File: src/rtl/mole_round_ctrl_pkg.sv
// Shared definitions for the whack-a-mole round controller: state encoding, LFSR taps, default timing.
// Latency: n/a (types, constants and one pure function only).
// Backpressure: n/a.
package mole_round_ctrl_pkg;

   // Round states; the encoding is visible to the display stage, so it is fixed
   typedef enum logic [1:0] {
      ST_IDLE = 2'd0,
      ST_GAP  = 2'd1,
      ST_UP   = 2'd2,
      ST_DONE = 2'd3
   } state_t;

   // Fibonacci taps 8,6,5,4 expressed as bit positions 7,5,4,3
   localparam logic [7:0] LFSR_TAPS = 8'hB8;

   localparam int         DEF_NUM_MOLES  = 4;
   localparam int         DEF_MOLE_TICKS = 3;
   localparam int         DEF_GAP_TICKS  = 1;
   localparam int         DEF_SCORE_W    = 7;
   localparam int         DEF_SCORE_MAX  = 99;
   localparam logic [7:0] DEF_LFSR_SEED  = 8'hA5;
   localparam int         DEF_MAX_MISSES = 3;

   // Miss counter width; it saturates at all ones
   localparam int         MISS_W         = 4;

   // One step of the 8-bit Fibonacci LFSR: shift left, feedback into bit 0
   function automatic logic [7:0] lfsr_next(input logic [7:0] s);
      return {s[6:0], ^(s & LFSR_TAPS)};
   endfunction

endpackage

File: src/rtl/mole_round_ctrl_btn_sync_edge.sv
// Button front end: per-bit 2-flop synchronizer followed by a rising-edge detector.
// Latency: press_o pulses for one clk, 2 clk edges after btn_i rises (judged at the 3rd edge).
// Backpressure: none; every rising edge produces exactly one pulse.
module mole_round_ctrl_btn_sync_edge #(
   parameter int W = 4
) (
   input  logic         clk,
   input  logic         rst_n,
   input  logic [W-1:0] btn_i,
   output logic [W-1:0] press_o
);

   logic [W-1:0] sync1_q;
   logic [W-1:0] sync2_q;
   logic [W-1:0] prev_q;

   // Two-stage synchronizer plus one delayed copy for edge detection
   always_ff @(posedge clk or negedge rst_n) begin
      if (!rst_n) begin
         sync1_q <= '0;
         sync2_q <= '0;
         prev_q  <= '0;
      end else begin
         sync1_q <= btn_i;
         sync2_q <= sync1_q;
         prev_q  <= sync2_q;
      end
   end

   assign press_o = sync2_q & ~prev_q;

endmodule

File: src/rtl/mole_round_ctrl.sv
// Whack-a-mole round controller: lights a pseudo-random mole per slot, judges presses, keeps score/misses.
// Latency: mole lights on the edge of the GAP_TICKS-th gap tick; a hit is scored 3 clk after the button rises.
// Backpressure: none; game_begin low in GAP/UP ends the round. Optional LIVES_EN macro adds a miss limit.
module mole_round_ctrl
   import mole_round_ctrl_pkg::*;
#(
   parameter int         NUM_MOLES  = DEF_NUM_MOLES,
   parameter int         MOLE_TICKS = DEF_MOLE_TICKS,
   parameter int         GAP_TICKS  = DEF_GAP_TICKS,
   parameter int         SCORE_W    = DEF_SCORE_W,
   parameter int         SCORE_MAX  = DEF_SCORE_MAX,
   parameter logic [7:0] LFSR_SEED  = DEF_LFSR_SEED,
   parameter int         MAX_MISSES = DEF_MAX_MISSES
) (
   input  logic                 clk,
   input  logic                 reset,
   input  logic                 tick,
   input  logic                 game_begin,
   input  logic [NUM_MOLES-1:0] btn,
   output logic [NUM_MOLES-1:0] mole,
   output logic [SCORE_W-1:0]   score,
   output logic [MISS_W-1:0]    misses,
   output logic                 hit_pulse,
   output logic                 round_active,
   output logic                 game_over
);

   localparam int IDX_W   = $clog2(NUM_MOLES);
   localparam int CNT_MAX = (MOLE_TICKS > GAP_TICKS) ? MOLE_TICKS : GAP_TICKS;
   localparam int CNT_W   = $clog2(CNT_MAX + 1);

   // Elaboration-time parameter sanity
   if (NUM_MOLES < 2 || NUM_MOLES > 8 || (NUM_MOLES & (NUM_MOLES - 1)) != 0) begin : g_chk_moles
      $error("mole_round_ctrl: NUM_MOLES must be a power of 2 in 2..8");
   end
   if (MOLE_TICKS < 1 || GAP_TICKS < 1) begin : g_chk_ticks
      $error("mole_round_ctrl: MOLE_TICKS and GAP_TICKS must be at least 1");
   end
   if (SCORE_MAX >= (1 << SCORE_W)) begin : g_chk_score
      $error("mole_round_ctrl: SCORE_MAX does not fit in SCORE_W bits");
   end
   if (MAX_MISSES < 1 || MAX_MISSES > 15) begin : g_chk_lives
      $error("mole_round_ctrl: MAX_MISSES must be in 1..15");
   end

   state_t               state_q;
   logic [7:0]           lfsr_q;
   logic                 gb_q;
   logic [CNT_W-1:0]     cnt_q;
   logic [IDX_W-1:0]     idx_q;
   logic [NUM_MOLES-1:0] mole_q;
   logic [SCORE_W-1:0]   score_q;
   logic [MISS_W-1:0]    misses_q;
   logic                 hit_pulse_q;
`ifdef LIVES_EN
   logic                 game_over_q;
`endif

   logic [NUM_MOLES-1:0] press;
   logic [IDX_W-1:0]     cand;
   logic [IDX_W-1:0]     idx_d;
   logic [NUM_MOLES-1:0] idx_mask;
   logic                 gb_rise;
   logic                 hit;
   logic                 wrong;
   logic                 gap_done;
   logic                 up_timeout;
   logic [SCORE_W-1:0]   score_inc;
   logic [MISS_W-1:0]    misses_inc;

   mole_round_ctrl_btn_sync_edge #(
      .W (NUM_MOLES)
   ) u_btn (
      .clk     (clk),
      .rst_n   (reset),
      .btn_i   (btn),
      .press_o (press)
   );

   // Event decode: mole pick, press classification, tick terminal counts, saturating increments
   always_comb begin
      cand       = lfsr_q[IDX_W-1:0];
      idx_d      = (cand == idx_q) ? cand + IDX_W'(1) : cand;
      idx_mask   = NUM_MOLES'(1) << idx_q;
      gb_rise    = game_begin & ~gb_q;
      hit        = |(press & idx_mask);
      wrong      = |(press & ~idx_mask);
      gap_done   = tick && (cnt_q == CNT_W'(GAP_TICKS - 1));
      up_timeout = tick && (cnt_q == CNT_W'(MOLE_TICKS - 1));
      score_inc  = (score_q >= SCORE_W'(SCORE_MAX)) ? score_q : score_q + SCORE_W'(1);
      misses_inc = (misses_q == '1) ? misses_q : misses_q + MISS_W'(1);
   end

   // Round FSM with LFSR, tick counter and registered outputs
   always_ff @(posedge clk or negedge reset) begin
      if (!reset) begin
         state_q     <= ST_IDLE;
         lfsr_q      <= LFSR_SEED;
         gb_q        <= 1'b0;
         cnt_q       <= '0;
         idx_q       <= '0;
         mole_q      <= '0;
         score_q     <= '0;
         misses_q    <= '0;
         hit_pulse_q <= 1'b0;
`ifdef LIVES_EN
         game_over_q <= 1'b0;
`endif
      end else begin
         gb_q        <= game_begin;
         lfsr_q      <= lfsr_next(lfsr_q);
         hit_pulse_q <= 1'b0;
         case (state_q)
            ST_IDLE, ST_DONE: begin
               mole_q <= '0;
               if (gb_rise) begin
                  score_q  <= '0;
                  misses_q <= '0;
                  cnt_q    <= '0;
                  state_q  <= ST_GAP;
`ifdef LIVES_EN
                  game_over_q <= 1'b0;
`endif
               end
            end
            ST_GAP: begin
               mole_q <= '0;
               if (!game_begin) begin
                  cnt_q   <= '0;
                  state_q <= ST_DONE;
`ifdef LIVES_EN
               end else if (misses_q >= MISS_W'(MAX_MISSES)) begin
                  cnt_q       <= '0;
                  state_q     <= ST_DONE;
                  game_over_q <= 1'b1;
`endif
               end else if (tick) begin
                  if (gap_done) begin
                     idx_q   <= idx_d;
                     mole_q  <= NUM_MOLES'(1) << idx_d;
                     cnt_q   <= '0;
                     state_q <= ST_UP;
                  end else begin
                     cnt_q <= cnt_q + CNT_W'(1);
                  end
               end
            end
            ST_UP: begin
               if (!game_begin) begin
                  // Round ended by the begin controller; a same-cycle hit is dropped
                  mole_q  <= '0;
                  cnt_q   <= '0;
                  state_q <= ST_DONE;
`ifdef LIVES_EN
               end else if (misses_q >= MISS_W'(MAX_MISSES)) begin
                  mole_q      <= '0;
                  cnt_q       <= '0;
                  state_q     <= ST_DONE;
                  game_over_q <= 1'b1;
`endif
               end else if (hit) begin
                  // A correct press masks wrong presses and the timeout in the same cycle
                  score_q     <= score_inc;
                  hit_pulse_q <= 1'b1;
                  mole_q      <= '0;
                  cnt_q       <= '0;
                  state_q     <= ST_GAP;
               end else begin
                  if (wrong || up_timeout) begin
                     misses_q <= misses_inc;
                  end
                  if (up_timeout) begin
                     mole_q  <= '0;
                     cnt_q   <= '0;
                     state_q <= ST_GAP;
                  end else if (tick) begin
                     cnt_q <= cnt_q + CNT_W'(1);
                  end
               end
            end
            default: begin
               mole_q  <= '0;
               cnt_q   <= '0;
               state_q <= ST_IDLE;
            end
         endcase
      end
   end

   assign mole         = mole_q;
   assign score        = score_q;
   assign misses       = misses_q;
   assign hit_pulse    = hit_pulse_q;
   assign round_active = (state_q == ST_GAP) || (state_q == ST_UP);
`ifdef LIVES_EN
   assign game_over    = game_over_q;
`else
   assign game_over    = 1'b0;
`endif

endmodule

File: config.mk
export PLATFORM = asap7
export DESIGN_NAME = mole_round_ctrl
export DESIGN_NICKNAME = d
export VERILOG_FILES = /design/src/rtl/mole_round_ctrl_pkg.sv /design/src/rtl/mole_round_ctrl_btn_sync_edge.sv /design/src/rtl/mole_round_ctrl.sv
export SDC_FILE = /design/constraint.sdc
export NUM_CORES = 1
export LEC_CHECK = 0
export BUFFER_PORTS_ARGS = -buffer_cell BUFx2_ASAP7_75t_R
export CORE_UTILIZATION = 63
export CORNER = BC
export DETAILED_ROUTE_END_ITERATION = 8
export HOLD_SLACK_MARGIN = 5.0
export PLACE_DENSITY = 0.86
export SYNTH_ARGS = -nofsm -noshare
export SYNTH_HDL_FRONTEND = slang
export SYNTH_SLANG_ARGS = --single-unit
File: constraint.sdc
# times in ps, capacitances in fF
create_clock -name clk -period 359 [get_ports clk]
set_input_delay 35.9 -clock clk [delete_from_list [all_inputs] [get_ports clk]]
set_output_delay 35.9 -clock clk [all_outputs]
set_load 3 [all_outputs]
# After elaboration in Yosys (flattened, before gate mapping)
# Cells that the tools add are included.
# op_classes
n_eq_ne	17
n_addsub	4
n_lt_le_gt_ge	1
shifts	2
n_mux	39
n_reduce_logical	16
bitwise	7
# op_table
op	n
two-way mux 4 bit	11
two-way mux 2 bit	16
two-way mux 7 bit	4
!= test 2 bit (second input constant)	7
case mux 7 bit (2 select lines)	1
AND 4 bit	3
case mux 2 bit (3 select lines)	2
case mux 4 bit (3 select lines)	1
inverter 4 bit	2
case mux 4 bit (2 select lines)	1
AND reduction 4 bit	2
OR reduction 4 bit	2
XOR reduction 8 bit	1
left shift 1 x 2 -> 4 bit (first input constant)	2
adder 7 x 1 -> 7 bit (second input constant)	1
>= comparator 7 bit (second input constant)	1
equality test 2 bit (second input constant)	3
!= test 3 bit (second input constant)	2
AND reduction 6 bit	1
!= test 5 bit (second input constant)	1
AND reduction 5 bit	1
adder 2 x 1 -> 2 bit (second input constant)	2
adder 4 x 1 -> 4 bit (second input constant)	1
equality test 4 bit (second input constant)	1
12 further kinds	17
# word_totals
out_inout_bits	18
wordCells	98
reg_bits	43
inputBits	8

# Longest topological paths before layout
# Gate-level depths: netlist of run 1.
# depth
depth_word	9
depth_mapped	9
mapped_depth_nobuf	7

# By module
# Synthesis of run 1 repeated with hierarchy kept, for this count alone.
# hier_totals
hier_cells	216
area_unflattened_um2	31.362
# by_module_without_submodules
module	area_per_inst_um2	instances	seq_area_each_um2	cells_per_inst
mole_round_ctrl	25.675	1	11.751	191
mole_round_ctrl_btn_sync_edge	5.686	1	4.549	25

# Worst setup path before layout of run 1
# No wires, ideal clock.
# synth_path
kind	register -> register
startpoint	reg score_q[3] (netlist: score[3])
endpoint	reg score_q[3] (netlist: score[3])
required_time_ps	353.4
path_buffers	1
arrival_ps	208.4
path_slack_ps	145.0
period_less_slack_ps	214.0
stages_incl_launch_ff	8
setup_time_ps	5.6
cell_sequence	DFFASRHQNx1 -> INVx1 -> OR4x1 -> AO32x1 -> BUFx6f -> OR3x1 -> OA211x2 -> OR3x2
# synth_between
elab_chain_len	5
elab_cells_between_ends	8
classes_between	1 x add/sub; 1 x order compare; 1 x eq/ne; 4 x mux; 1 x reduce/logical
# synth_lines
item	line_no	rtl
start: declaration	mole_round_ctrl.sv:52	logic [SCORE_W-1:0] score_q;
start signal: assignment	mole_round_ctrl.sv:163	score_q <= score_inc;
adder 7 x 1 -> 7 bit	mole_round_ctrl.sv:90	score_inc = (score_q >= SCORE_W'(SCORE_MAX)) ? score_q : score_q + SCORE_W'(1);
two-way mux 7 bit	mole_round_ctrl.sv:90	
two-way mux 7 bit	mole_round_ctrl.sv:161	end else if (hit) begin
two-way mux 7 bit	mole_round_ctrl.sv:149	if (!game_begin) begin
case mux 7 bit (2 select lines)	mole_round_ctrl.sv:113	case (state_q)
# Parallel ways exist; a longest one is shown, timed or not. The select of a mux whose other input is x is not followed.
# A chain may end at the register's enable or synchronous reset.

# Worst setup path after layout of run 1
# layout_path
startpoint	reg state_q[1]
endpoint	out round_active
# layout_between
elab_chain_len	2
elab_cells_between_ends	3
classes_between	2 x eq/ne; 1 x reduce/logical
# layout_lines
item	line_no	rtl
start: declaration	mole_round_ctrl.sv:46	state_t state_q;
start signal: assignment	mole_round_ctrl.sv:97	state_q <= ST_IDLE;
start signal: assignment	mole_round_ctrl.sv:120	state_q <= ST_GAP;
start signal: assignment	mole_round_ctrl.sv:130	state_q <= ST_DONE;
equality test 2 x 1 -> 1 bit / equality test 2 bit (equally long branches)	mole_round_ctrl.sv:194	assign round_active = (state_q == ST_GAP) || (state_q == ST_UP);
logical OR 1 bit *	mole_round_ctrl.sv:194	
end: declaration	mole_round_ctrl.sv:24	output logic round_active,
# Mark *: on every way between the ends. The rest lies on a longest branch, timed or not.

==> run_summary.xml, run 1 <==
<?xml version="1.0" encoding="UTF-8"?>
<metrics>
  <group name="run_status">
    <metric name="outcome" unit="">complete, no violations</metric>
  </group>
  <group name="cts">
    <metric name="cts.repair.resized" unit="">0</metric>
    <metric name="insertion_delay" unit="ps">41</metric>
    <metric name="clkSlewWorstSetupHoldPaths" unit="ps">31</metric>
    <metric name="clockBufferDepth" unit="">2</metric>
    <metric name="cts_htree_levels" unit="">2</metric>
    <metric name="cts_tree" unit="">done</metric>
    <metric name="clock_tree.root_cell" unit="">BUFx2</metric>
    <metric name="cts.sink_count" unit="">43</metric>
    <metric name="cts-buffers-inserted" unit="">5</metric>
  </group>
  <group name="layout">
    <metric name="final_net_count" unit="">300</metric>
    <metric name="insertedDiodeCount" unit="">0</metric>
    <metric name="flow.area_growth_from_synthesis" unit="%">17.56</metric>
    <metric name="drive_gt1_share" unit="%">26.62</metric>
    <metric name="fillCellCount" unit="">249</metric>
  </group>
  <group name="timing">
    <metric name="setup_skew" unit="ps">4.516</metric>
    <metric name="final.min_clock_period" unit="ps">249.0</metric>
    <metric name="slew_headroom" unit="%">55.06</metric>
    <metric name="slew_viol_final" unit="">0</metric>
    <metric name="period_share" unit="%">69.36</metric>
    <metric name="report.final.hold_viol_count" unit="">0</metric>
    <metric name="setup_viols_final" unit="">0</metric>
    <metric name="fin_tns_setup" unit="ps">0</metric>
    <metric name="layout_setup_ws" unit="ps">110.0</metric>
    <metric name="achievable_freq" unit="MHz">4016</metric>
    <metric name="timing_worst_slew_pin_value" unit="ps">143.8</metric>
    <metric name="setup_repair_after_global_routing_missed_its_margin" unit="">no</metric>
  </group>
  <group name="power_and_ir_drop">
    <metric name="max_vdd_drop" unit="V">0.004031</metric>
    <metric name="power.leakage" unit="nW">16.57</metric>
    <metric name="p_per_area" unit="mW/mm2">13950</metric>
  </group>
  <group name="detailed_routing">
    <metric name="route.antenna.remaining_nets" unit="">0</metric>
    <metric name="routed_wl" unit="um">536</metric>
    <metric name="detailedRoute.firstIterationViolations" unit="">44</metric>
    <metric name="drt-vias-per-instance" unit="">6.345</metric>
    <metric name="drt-pass1-iter-count" unit="">4</metric>
    <metric name="drc" unit="">0</metric>
    <metric name="post_drt_wl_per_cell" unit="um">1.554</metric>
    <metric name="via_count" unit="">2189</metric>
  </group>
  <group name="floorplanning">
    <metric name="floorplan.initialDensity" unit="%">64.53</metric>
    <metric name="fp.coreArea" unit="um2">49.66</metric>
    <metric name="die_y" unit="um">9.132</metric>
    <metric name="floorplan.rows" unit="">26</metric>
    <metric name="die_area" unit="um2">83.39</metric>
    <metric name="chipWidth" unit="um">9.132</metric>
    <metric name="design.portCount" unit="">26</metric>
  </group>
  <group name="global_route">
    <metric name="grt-ovfl-total" unit="">0</metric>
    <metric name="global_route.usage.total" unit="%">8.247</metric>
    <metric name="grt_pass1_wl" unit="um">913</metric>
    <metric name="grt_pass1_vias" unit="">2065</metric>
    <metric name="grt_max_degree" unit="">44</metric>
  </group>
  <group name="setup_path">
    <metric name="setup.worst_path.end_class" unit="">output port</metric>
    <metric name="critPathSlowestCell" unit="">DFFASRHQNx1</metric>
    <metric name="critPathMaxStageDelay" unit="ps">61</metric>
    <metric name="timing.critical_path.arrival" unit="ps">213</metric>
    <metric name="ordered_cell_list_for_the_critical_path" unit="">INVx1, NAND2x1, AND2x2, INVx2, BUFx2</metric>
    <metric name="cp_data_required_time" unit="ps">323</metric>
    <metric name="worst-setup-path-type" unit="">reg2out</metric>
    <metric name="worstSetupStartpointType" unit="">register</metric>
    <metric name="crit_fanout" unit="">8</metric>
  </group>
  <group name="yosys">
    <metric name="synth_seq_area_share" unit="%">50.86</metric>
    <metric name="yosys.area.top_type_share" unit="%">50.86</metric>
    <metric name="ys_ff_latch" unit="">43</metric>
    <metric name="synth_area" unit="um2">32.05</metric>
    <metric name="dominantRegCellSynth" unit="">DFFASRHQNx1</metric>
    <metric name="asyncSetResetFlopFracSynth" unit="%">100.0</metric>
    <metric name="synthesis.instances" unit="">218</metric>
    <metric name="ys.warnings.count" unit="">1</metric>
    <metric name="post_synth_num_cell_types" unit="">37</metric>
    <metric name="synth.top_cells.by_count" unit="">DFFASRHQNx1 (43), INVx1 (39), OR3x1 (16), AND3x1 (11), NOR2x1 (11)</metric>
    <metric name="leading_cell_type_by_number_of_instances_after_synthesis" unit="">DFFASRHQNx1</metric>
    <metric name="post_synth_main_area_contributors" unit="">DFFASRHQNx1 (51%), INVx1 (5.3%), OR3x1 (4.4%), AND3x1 (3.0%), NOR2x1 (3.0%)</metric>
    <metric name="synthesized_area_per_cell" unit="um2">0.1470</metric>
    <metric name="synth_top_area_cell" unit="">DFFASRHQNx1</metric>
  </group>
  <group name="hold_path">
    <metric name="hold_path_class" unit="">in2reg</metric>
  </group>
  <group name="placement">
    <metric name="count_of_buffers_inserted_at_the_top_level_ports" unit="">24</metric>
    <metric name="place_congestion" unit="">0.5869</metric>
    <metric name="detailed_place_hpwl" unit="um">399.5</metric>
    <metric name="detailedPlace.worstSlack" unit="ps">127.1</metric>
  </group>
  <group name="run">
    <metric name="max-cap-violations" unit="">0</metric>
  </group>
</metrics>
## sequential cells by signal, indices dropped and copies added, names as in the netlist
name,flops
lfsr_q,8
misses,4
gb_q,1
score,7
u_btn.prev_q,4
u_btn.sync2_q,4
state_q,2
u_btn.sync1_q,4
mole,4
hit_pulse,1
cnt_q,2
idx_q,2
## stage by stage
stage	cells	power [mW]	cell area, um2	utilization, %	hold WS (ps)
CTS	345	0.5244	37.67	75.87	9.511
finish	345	0.5256	37.67	75.87	9.545
global placement	328	0.4233	36.29	73.08	30.90
detailed placement	328	0.4262	36.29	73.08	31.30
global route	345	0.5411	37.67	75.87	8.424
floorplan	260	0.4052	33.88	-	10.11
## path summary, 6_finish.rpt
check | start | to | slack, ps | cells past startpoint
max in group asynchronous | reset | lfsr_q[2]$_DFF_PN1_ | 281 | 1
min reg2reg | u_btn.sync2_q[2]$_DFF_PN0_ | u_btn.prev_q[2]$_DFF_PN0_ | 31 | 1
max reg2reg | idx_q[1]$_DFFE_PN0P_ | score[3]$_DFFE_PN0P_ | 119 | 7
max | state_q[1]$_DFFE_PN0P_ | round_active | 110 | 5
min | game_begin | gb_q$_DFF_PN0_ | 10 | 2
min in group asynchronous | reset | score[3]$_DFFE_PN0P_ | 14 | 1
## worst max-delay path, delay by kind of cell (launching register included)
kind                   cells  cell delay (ps)
DFF                        1               61
and+or+nand+nor            2               57
buffers and inverters      3               52
## cell type report
class                   instances  area [um2]  share of cell area, %
clock buffers                   6      0.5395                  1.432
clock inverters                 2      0.1895                 0.5031
inverters                      45       2.070                  5.495
multi-input cells             120       12.73                  33.78
flip-flops and latches         43       16.30                  43.27
well taps                      52       1.516                  4.025
tie cells                      44       1.925                  5.108
repair buffers                 33       2.406                  6.385
## repair_timing
item                      CTS  global route
hold endpoints to repair    5             0
setup buffers               0             0
hold buffers                9             0
## report_power, final
part | internal [mW] | switching (mW) | leakage [nW] | total (mW)
logic | 0.0918 | 0.137 | 11.4 | 0.229
registers | 0.157 | 0.0409 | 4.62 | 0.198
clock network | 0.0360 | 0.0630 | 0.516 | 0.0990
## kinds of logic after synthesis
family / after synthesis / synth area share, %
flops: 43 / 50.86
other cells: 2 / 0.2730
simple gates: 70 / 21.16
xor+xnor: 4 / 2.002
compound gates: 46 / 16.56
buf+inv: 53 / 9.145
## cells in the final DEF, fill, tap and decap left out, drive strengths merged, types with 2 or more instances in the layout
| cell type | Yosys | routed |
|---|---|---|
| OR3 | 17 | 17 |
| AND2 | 7 | 7 |
| NOR2 | 11 | 11 |
| DFFASRHQN | 43 | 43 |
| AO221 | 3 | 3 |
| BUF | 8 | 39 |
| INV | 45 | 47 |
| XNOR2 | 3 | 3 |
| AO21 | 10 | 10 |
| NAND3 | 2 | 2 |
| OAI21 | 6 | 6 |
| OA21 | 9 | 9 |
| AOI21 | 3 | 3 |
| OR4 | 6 | 6 |
| NOR3 | 4 | 4 |
| TIEHI | 1 | 43 |
| OAI22 | 4 | 4 |
| OA211 | 6 | 6 |
| AND3 | 11 | 11 |
| AND4 | 3 | 3 |
| NAND2 | 7 | 7 |
## per-layer routing
layer | global-route usage, % | up-vias | wire [um]
M1 | - | 832 | -
M6 | 0 | 0 | 0
M4 | 2.634 | 18 | 63
M3 | 17.37 | 152 | 273
M2 | 18.47 | 1187 | 188
M7 | 0 | - | 0
M5 | 1.652 | 0 | 10
Note: power is estimated with default switching activity, not from simulation.
==> run 2: changes to the inputs <==
--- a/config.mk
+++ b/config.mk
@@ -5,12 +5,13 @@
 export SDC_FILE = /design/constraint.sdc
 export NUM_CORES = 1
 export LEC_CHECK = 0
+export ABC_AREA = 1
 export BUFFER_PORTS_ARGS = -buffer_cell BUFx2_ASAP7_75t_R
-export CORE_UTILIZATION = 63
+export CORE_UTILIZATION = 54
 export CORNER = BC
 export DETAILED_ROUTE_END_ITERATION = 8
 export HOLD_SLACK_MARGIN = 5.0
-export PLACE_DENSITY = 0.86
+export PLACE_DENSITY = 0.78
 export SYNTH_ARGS = -nofsm -noshare
 export SYNTH_HDL_FRONTEND = slang
 export SYNTH_SLANG_ARGS = --single-unit
==> constraint.sdc (replaced) <==
# times in ps, capacitances in fF
create_clock -name clk -period 225 [get_ports clk]
set_input_delay 22.5 -clock clk [delete_from_list [all_inputs] [get_ports clk]]
set_output_delay 22.5 -clock clk [all_outputs]
set_load 3 [all_outputs]
==> run 2 against run 1 <==
  * Area after synthesis rose by 14%
  * Utilization fell by 8.7 points
  * Via count rose by 7.3%
  * Largest cell class is now multi-input combinational cells
  * Combinational power is 130% higher
  * Final area up 18%
  * First-iteration DRC count decreased by 66%
  * Wire length up 5.4%
  * Global-route usage shrank 0.95 points
  * Clock skew about the same
  * Clock-buffer cell count is 1 lower
  * Register-to-register slack got worse by 100 ps
==> run_summary.xml, run 2 <==
<?xml version="1.0" encoding="UTF-8"?>
<metrics>
  <group name="run_status">
    <metric name="outcome" unit="">complete, no violations</metric>
  </group>
  <group name="timing">
    <metric name="setup_viols_final" unit="">0</metric>
    <metric name="final.min_clock_period" unit="ps">210.6</metric>
    <metric name="period_share" unit="%">93.58</metric>
    <metric name="setup_repair_after_global_routing_missed_its_margin" unit="">no</metric>
    <metric name="achievable_freq" unit="MHz">4749</metric>
    <metric name="setup_skew" unit="ps">4.478</metric>
    <metric name="slew_viol_final" unit="">0</metric>
    <metric name="timing_worst_slew_pin_value" unit="ps">75.43</metric>
    <metric name="report.final.hold_viol_count" unit="">0</metric>
    <metric name="fin_tns_setup" unit="ps">0</metric>
    <metric name="slew_headroom" unit="%">76.43</metric>
  </group>
  <group name="global_route">
    <metric name="grt_pass1_wl" unit="um">959</metric>
    <metric name="global_route.usage.total" unit="%">7.296</metric>
    <metric name="grt-ovfl-total" unit="">0</metric>
    <metric name="grt_max_degree" unit="">21</metric>
    <metric name="grt_pass1_vias" unit="">2251</metric>
  </group>
  <group name="yosys">
    <metric name="synth_seq_area_share" unit="%">44.79</metric>
    <metric name="dominantRegCellSynth" unit="">DFFASRHQNx1</metric>
    <metric name="post_synth_num_cell_types" unit="">24</metric>
    <metric name="synth_top_area_cell" unit="">DFFASRHQNx1</metric>
    <metric name="post_synth_main_area_contributors" unit="">DFFASRHQNx1 (45%), NAND2x1 (9.6%), NOR2x1 (9.1%), OAI21x1 (6.7%), INVx1 (6.5%)</metric>
    <metric name="synth.top_cells.by_count" unit="">INVx1 (54), DFFASRHQNx1 (43), NAND2x1 (40), NOR2x1 (38), OAI21x1 (21)</metric>
    <metric name="ys.warnings.count" unit="">1</metric>
    <metric name="yosys.area.top_type_share" unit="%">44.79</metric>
    <metric name="synthesized_area_per_cell" unit="um2">0.1363</metric>
    <metric name="leading_cell_type_by_number_of_instances_after_synthesis" unit="">INVx1</metric>
    <metric name="asyncSetResetFlopFracSynth" unit="%">100.0</metric>
    <metric name="synth_area" unit="um2">36.39</metric>
    <metric name="ys_ff_latch" unit="">43</metric>
    <metric name="synthesis.instances" unit="">267</metric>
  </group>
  <group name="detailed_routing">
    <metric name="via_count" unit="">2348</metric>
    <metric name="routed_wl" unit="um">565</metric>
    <metric name="drc" unit="">0</metric>
    <metric name="drt-pass1-iter-count" unit="">2</metric>
    <metric name="route.antenna.remaining_nets" unit="">0</metric>
    <metric name="detailedRoute.firstIterationViolations" unit="">15</metric>
    <metric name="drt-vias-per-instance" unit="">5.512</metric>
    <metric name="post_drt_wl_per_cell" unit="um">1.326</metric>
  </group>
  <group name="setup_path">
    <metric name="cells_on_worst_reg2reg_path" unit="">10</metric>
    <metric name="setup.worst_path.end_class" unit="">register</metric>
    <metric name="cp_data_required_time" unit="ps">254</metric>
    <metric name="worst-setup-path-type" unit="">reg2reg</metric>
    <metric name="regToRegEndpoint" unit="">score[0]$_DFFE_PN0P_</metric>
    <metric name="rr_startpoint" unit="">idx_q[0]$_DFFE_PN0P_</metric>
    <metric name="worstSetupStartpointType" unit="">register</metric>
    <metric name="timing.critical_path.arrival" unit="ps">239</metric>
    <metric name="ff2ff_setup_slack" unit="ps">14</metric>
    <metric name="crit_fanout" unit="">7</metric>
  </group>
  <group name="layout">
    <metric name="max_flop_register" unit="">lfsr_q</metric>
    <metric name="insertedDiodeCount" unit="">0</metric>
    <metric name="mostFrequentLayoutCells" unit="">INVx1 (54), BUFx2 (47), DFFASRHQNx1 (43), TIEHIx1 (43), NAND2x1 (40)</metric>
    <metric name="final_net_count" unit="">373</metric>
    <metric name="flow.area_growth_from_synthesis" unit="%">21.87</metric>
    <metric name="finish.utilization" unit="%">67.15</metric>
    <metric name="layout_commonest_cell" unit="">INVx1</metric>
    <metric name="drive_gt1_share" unit="%">24.86</metric>
    <metric name="layoutNonFillerInstCount" unit="">426</metric>
    <metric name="max_reg_flops" unit="">8</metric>
  </group>
  <group name="power_and_ir_drop">
    <metric name="p_per_area" unit="mW/mm2">21380</metric>
    <metric name="max_vdd_drop" unit="V">0.008101</metric>
    <metric name="power.leakage" unit="nW">20.93</metric>
    <metric name="total_power" unit="uW">948.4</metric>
  </group>
  <group name="floorplanning">
    <metric name="floorplan.rows" unit="">30</metric>
    <metric name="fp.coreArea" unit="um2">66.05</metric>
    <metric name="die_area" unit="um2">104.2</metric>
    <metric name="floorplan.initialDensity" unit="%">55.10</metric>
    <metric name="die_y" unit="um">10.21</metric>
    <metric name="chipWidth" unit="um">10.21</metric>
    <metric name="design.portCount" unit="">26</metric>
  </group>
  <group name="cts">
    <metric name="cts_tree" unit="">done</metric>
    <metric name="clkSlewWorstSetupHoldPaths" unit="ps">34</metric>
    <metric name="cts_htree_levels" unit="">2</metric>
    <metric name="cts.repair.resized" unit="">0</metric>
    <metric name="insertion_delay" unit="ps">42</metric>
    <metric name="cts.sink_count" unit="">43</metric>
    <metric name="clockBufferDepth" unit="">2</metric>
    <metric name="clock_tree.root_cell" unit="">BUFx2</metric>
    <metric name="cts-buffers-inserted" unit="">5</metric>
  </group>
  <group name="hold_path">
    <metric name="hold_path_class" unit="">in2async</metric>
  </group>
  <group name="run">
    <metric name="max-cap-violations" unit="">0</metric>
  </group>
  <group name="placement">
    <metric name="count_of_buffers_inserted_at_the_top_level_ports" unit="">24</metric>
    <metric name="place_congestion" unit="">0.5471</metric>
    <metric name="place_inst" unit="">398</metric>
    <metric name="detailed_place_hpwl" unit="um">442.9</metric>
  </group>
</metrics>
run 2: worst max-delay path, stage by stage, from the launching register on:
cell	delay, ps
DFFASRHQNx1	56
INVx1	20
NAND2x1	13
NOR2x1	10
NOR2x1	14
NAND2x1	14
NOR2x1	18
NOR2x2	15
BUFx6f	20
NAND2x2	8
OAI21x1	6
run 2: area by class of cell:
cell class                      instances  area (um2)
Fill cell                             390       21.70
Timing Repair Buffer                   53       4.082
Tap cell                               60       1.750
Clock buffer                            5      0.3645
Clock inverter                          3      0.2916
Sequential cell                        43       16.30
Tie cell                               44       1.925
Multi-Input combinational cell        161       17.09
Inverter                               57       2.552
run 2: kinds of logic (layout without fill, tap and decap cells):
kind of cell / after synthesis / in the layout / synth area share [%]
buffers and inverters: 61 / 118 / 8.013
flip-flops: 43 / 43 / 44.79
other: 2 / 44 / 0.2404
AND/OR/NAND/NOR: 109 / 109 / 30.25
XOR/XNOR: 7 / 7 / 3.085
AO/OA/AOI/OAI: 45 / 45 / 13.62
run 2: metrics by stage:
stage / instance area [um2] / hold WS, ps / worst slack, ps
after floorplan: 38.23 / -3.292 / -2.047
after global placement: 42.15 / 23.53 / 13.75
after CTS: 44.12 / 8.341 / 5.806
final: 44.35 / 9.318 / 14.45
after global routing: 44.35 / 7.889 / 4.968
after detailed placement: 42.15 / 23.62 / 10.88
run 2: repair_timing:
action                     in CTS  in global routing
hold endpoints to repair       30                  0
setup endpoints to repair       0                  2
setup buffers                   0                  2
hold buffers                   18                  0
run 2: worst max path at each step:
| stage | from | endpoint | slack, ps | cells after the start |
|---|---|---|---|---|
| 2_1_floorplan | state_q[0]$_DFFE_PN0P_ | score[4]$_DFFE_PN0P_ | -2 | 9 |
| 3_3_place_gp | idx_q[0]$_DFFE_PN0P_ | score[5]$_DFFE_PN0P_ | 14 | 9 |
| 3_5_place_dp | idx_q[0]$_DFFE_PN0P_ | score[5]$_DFFE_PN0P_ | 11 | 9 |
| 4_1_cts | idx_q[0]$_DFFE_PN0P_ | score[5]$_DFFE_PN0P_ | 6 | 9 |
| 5_1_grt | idx_q[0]$_DFFE_PN0P_ | score[0]$_DFFE_PN0P_ | 5 | 10 |
| 6_report | idx_q[0]$_DFFE_PN0P_ | score[0]$_DFFE_PN0P_ | 14 | 10 |
run 2: report_power, final:
group / switching [mW] / total [mW] / internal [mW]
Clock: 0.107 / 0.149 / 0.0419
Combinational: 0.356 / 0.536 / 0.180
Sequential: 0.0328 / 0.263 / 0.231
Total: 0.496 / 0.948 / 0.453
run 2: layer usage:
layer | vias to the layer above | wire length (um) | track usage (%)
M7 | - | 0 | 0
M2 | 1273 | 205 | 16.38
M6 | 0 | 0 | 0
M3 | 102 | 292 | 14.91
M5 | 0 | 18 | 2.168
M1 | 954 | - | -
M4 | 19 | 49 | 2.204
==> run 3: changes to the inputs <==
--- a/config.mk
+++ b/config.mk
@@ -7,11 +7,11 @@
 export LEC_CHECK = 0
 export ABC_AREA = 1
 export BUFFER_PORTS_ARGS = -buffer_cell BUFx2_ASAP7_75t_R
-export CORE_UTILIZATION = 54
+export CORE_UTILIZATION = 64
 export CORNER = BC
 export DETAILED_ROUTE_END_ITERATION = 8
 export HOLD_SLACK_MARGIN = 5.0
-export PLACE_DENSITY = 0.78
+export PLACE_DENSITY = 0.87
 export SYNTH_ARGS = -nofsm -noshare
 export SYNTH_HDL_FRONTEND = slang
 export SYNTH_SLANG_ARGS = --single-unit
==> constraint.sdc (replaced) <==
# times in ps, capacitances in fF
create_clock -name clk -period 275 [get_ports clk]
set_input_delay 27.5 -clock clk [delete_from_list [all_inputs] [get_ports clk]]
set_output_delay 27.5 -clock clk [all_outputs]
set_load 3 [all_outputs]
==> run 3 against run 2 <==
  * Maximum frequency shrank 15%
  * Clock power grew 18%
  * Critical path depth shrank 1
  * Critical endpoint is now score[5]$_DFFE_PN0P_
  * Global-route usage grew 1.1 points
  * Die area shrank 13%
==> run_summary.xml, run 3 (synthesis gave the netlist of run 2 again) <==
<?xml version="1.0" encoding="UTF-8"?>
<metrics>
  <group name="floorplanning">
    <metric name="floorplan.rows" unit="">27</metric>
    <metric name="die_area" unit="um2">91.01</metric>
    <metric name="design.portCount" unit="">26</metric>
    <metric name="floorplan.initialDensity" unit="%">66.51</metric>
    <metric name="fp.coreArea" unit="um2">54.72</metric>
    <metric name="die_y" unit="um">9.540</metric>
    <metric name="chipWidth" unit="um">9.540</metric>
  </group>
  <group name="timing">
    <metric name="final.min_clock_period" unit="ps">249.1</metric>
    <metric name="setup_viols_final" unit="">0</metric>
    <metric name="setup_repair_after_global_routing_missed_its_margin" unit="">no</metric>
    <metric name="report.final.hold_viol_count" unit="">0</metric>
    <metric name="timing_worst_slew_pin_value" unit="ps">156.1</metric>
    <metric name="fin_tns_setup" unit="ps">0</metric>
    <metric name="setup_skew" unit="ps">3.784</metric>
    <metric name="slew_viol_final" unit="">0</metric>
    <metric name="achievable_freq" unit="MHz">4014</metric>
    <metric name="period_share" unit="%">90.58</metric>
    <metric name="slew_headroom" unit="%">51.23</metric>
  </group>
  <group name="layout">
    <metric name="insertedDiodeCount" unit="">0</metric>
    <metric name="max_flop_register" unit="">lfsr_q</metric>
    <metric name="fin_area" unit="um2">43.13</metric>
    <metric name="layout_commonest_cell" unit="">INVx1</metric>
    <metric name="drive_gt1_share" unit="%">21.20</metric>
    <metric name="fillCellCount" unit="">296</metric>
    <metric name="final_net_count" unit="">356</metric>
    <metric name="mostFrequentLayoutCells" unit="">INVx1 (54), DFFASRHQNx1 (43), TIEHIx1 (43)</metric>
    <metric name="max_reg_flops" unit="">8</metric>
    <metric name="flow.area_growth_from_synthesis" unit="%">18.51</metric>
  </group>
  <group name="cts">
    <metric name="cts.repair.resized" unit="">0</metric>
    <metric name="clkSlewWorstSetupHoldPaths" unit="ps">29</metric>
    <metric name="insertion_delay" unit="ps">41</metric>
    <metric name="cts_htree_levels" unit="">2</metric>
    <metric name="cts_tree" unit="">done</metric>
    <metric name="cts-buffers-inserted" unit="">5</metric>
    <metric name="cts_setup_buffers" unit="">0</metric>
    <metric name="clockBufferDepth" unit="">2</metric>
    <metric name="cts.sink_count" unit="">43</metric>
    <metric name="clock_tree.root_cell" unit="">BUFx2</metric>
  </group>
  <group name="setup_path">
    <metric name="cp_data_required_time" unit="ps">303</metric>
    <metric name="cells_on_worst_reg2reg_path" unit="">9</metric>
    <metric name="critPathSlowestCell" unit="">DFFASRHQNx1</metric>
    <metric name="timing.critical_path.arrival" unit="ps">277</metric>
    <metric name="ff2ff_setup_slack" unit="ps">26</metric>
    <metric name="ordered_cell_list_for_the_critical_path" unit="">INVx1, NAND2x1, NOR2x1, NOR2x1, NAND2x1, NOR2x1, NOR2x2, INVx1, OAI21x1</metric>
    <metric name="critPathMaxStageDelay" unit="ps">63</metric>
    <metric name="setup.worst_path.end_class" unit="">register</metric>
    <metric name="worstSetupStartpointType" unit="">register</metric>
    <metric name="crit_fanout" unit="">12</metric>
    <metric name="worst-setup-path-type" unit="">reg2reg</metric>
    <metric name="worst_path_most_repeated_cell" unit="">NOR2x1</metric>
  </group>
  <group name="detailed_routing">
    <metric name="route.antenna.remaining_nets" unit="">0</metric>
    <metric name="drt-pass1-iter-count" unit="">3</metric>
    <metric name="m3WireLength" unit="um">303</metric>
    <metric name="drc" unit="">0</metric>
    <metric name="routed_wl" unit="um">560</metric>
    <metric name="drt-vias-per-instance" unit="">5.801</metric>
    <metric name="m4_length" unit="um">50</metric>
    <metric name="drt-m2-wl" unit="um">187</metric>
    <metric name="detailedRoute.firstIterationViolations" unit="">24</metric>
    <metric name="maxUsedRoutingLayer" unit="">M5</metric>
    <metric name="via_count" unit="">2338</metric>
    <metric name="post_drt_wl_per_cell" unit="um">1.390</metric>
  </group>
  <group name="power_and_ir_drop">
    <metric name="power.switching_fraction" unit="%">49.39</metric>
    <metric name="p_per_area" unit="mW/mm2">18150</metric>
    <metric name="power.internal" unit="uW">396.2</metric>
    <metric name="power.clock.fraction" unit="%">22.4</metric>
    <metric name="p_switching" unit="uW">386.7</metric>
    <metric name="share_seq_of_total_power" unit="%">27.8</metric>
    <metric name="max_vdd_drop" unit="V">0.005385</metric>
    <metric name="power.leakage" unit="nW">20.17</metric>
    <metric name="p_comb_share" unit="%">49.8</metric>
  </group>
  <group name="run">
    <metric name="max-cap-violations" unit="">0</metric>
  </group>
  <group name="global_route">
    <metric name="grt_pass1_vias" unit="">2267</metric>
    <metric name="grt_pass1_wl" unit="um">952</metric>
    <metric name="grt_max_degree" unit="">44</metric>
    <metric name="global_route.usage.total" unit="%">8.370</metric>
    <metric name="grt-ovfl-total" unit="">0</metric>
  </group>
  <group name="placement">
    <metric name="detailed_place_hpwl" unit="um">434.5</metric>
    <metric name="place_congestion" unit="">0.5300</metric>
    <metric name="count_of_buffers_inserted_at_the_top_level_ports" unit="">24</metric>
    <metric name="post_dp_cell_area" unit="um2">41.19</metric>
  </group>
  <group name="run_status">
    <metric name="outcome" unit="">complete, no violations</metric>
  </group>
  <group name="hold_path">
    <metric name="hold_path_class" unit="">in2async</metric>
  </group>
</metrics>
run 3: repair_timing:
item / 4_1_cts / 5_1_grt
hold buffers: 10 / 2
endpoints found under the hold margin: 5 / 2
endpoints found under the setup margin: 0 / 0
run 3: worst max-delay path: cells and delay by family (launching register included):
kind,cells,cell delay (ps)
simple gates,6,116
flops,1,63
buf+inv,2,44
compound gates,1,10
run 3: cell type report:
class	count	area, um2	area share, %
clock buffers	8	1.064	2.468
flip-flops and latches	43	16.30	37.80
tie cells	44	1.925	4.462
well taps	54	1.575	3.651
multi-input cells	161	17.09	39.62
inverters	57	2.552	5.916
repair buffers	36	2.624	6.085
run 3: metal layers:
metal  track usage, %  vias up
M7                  0        -
M6                  0        0
M5              2.783        0
M4              2.664       28
M3              17.85      131
M2              17.46     1259
M1                  -      920
run 3: final timing paths:
path | startpoint | end
max | idx_q[0]$_DFFE_PN0P_ | score[5]$_DFFE_PN0P_
min | reset | score[1]$_DFFE_PN0P_
max reg2reg | idx_q[0]$_DFFE_PN0P_ | score[5]$_DFFE_PN0P_
min reg2reg | u_btn.sync1_q[2]$_DFF_PN0_ | u_btn.sync2_q[2]$_DFF_PN0_
max in group asynchronous | reset | lfsr_q[0]$_DFF_PN1_
min in group clk | btn[0] | u_btn.sync1_q[0]$_DFF_PN0_
run 3: per-stage QoR:
stage | hold slack (ps) | power, mW | utilization (%) | std cells | setup slack [ps]
floorplan | 1.708 | 0.5720 | - | 309 | 47.95
CTS | 6.036 | 0.7843 | 78.55 | 401 | 26.75
finish | 2.332 | 0.7829 | 78.82 | 403 | 25.90
global placement | 28.55 | 0.6034 | 75.27 | 383 | 34.99
global route | 5.108 | 0.8091 | 78.82 | 403 | 20.32
detailed placement | 28.64 | 0.6082 | 75.27 | 383 | 30.94
run 3: power by group through the flow:
stage | logic [mW] | clock network (mW) | registers [mW]
after floorplan | 0.357 | 0 | 0.216
after global placement | 0.381 | 0 | 0.222
after detailed placement | 0.385 | 0 | 0.223
after CTS | 0.390 | 0.177 | 0.218
after global routing | 0.406 | 0.184 | 0.219
final | 0.390 | 0.176 | 0.218
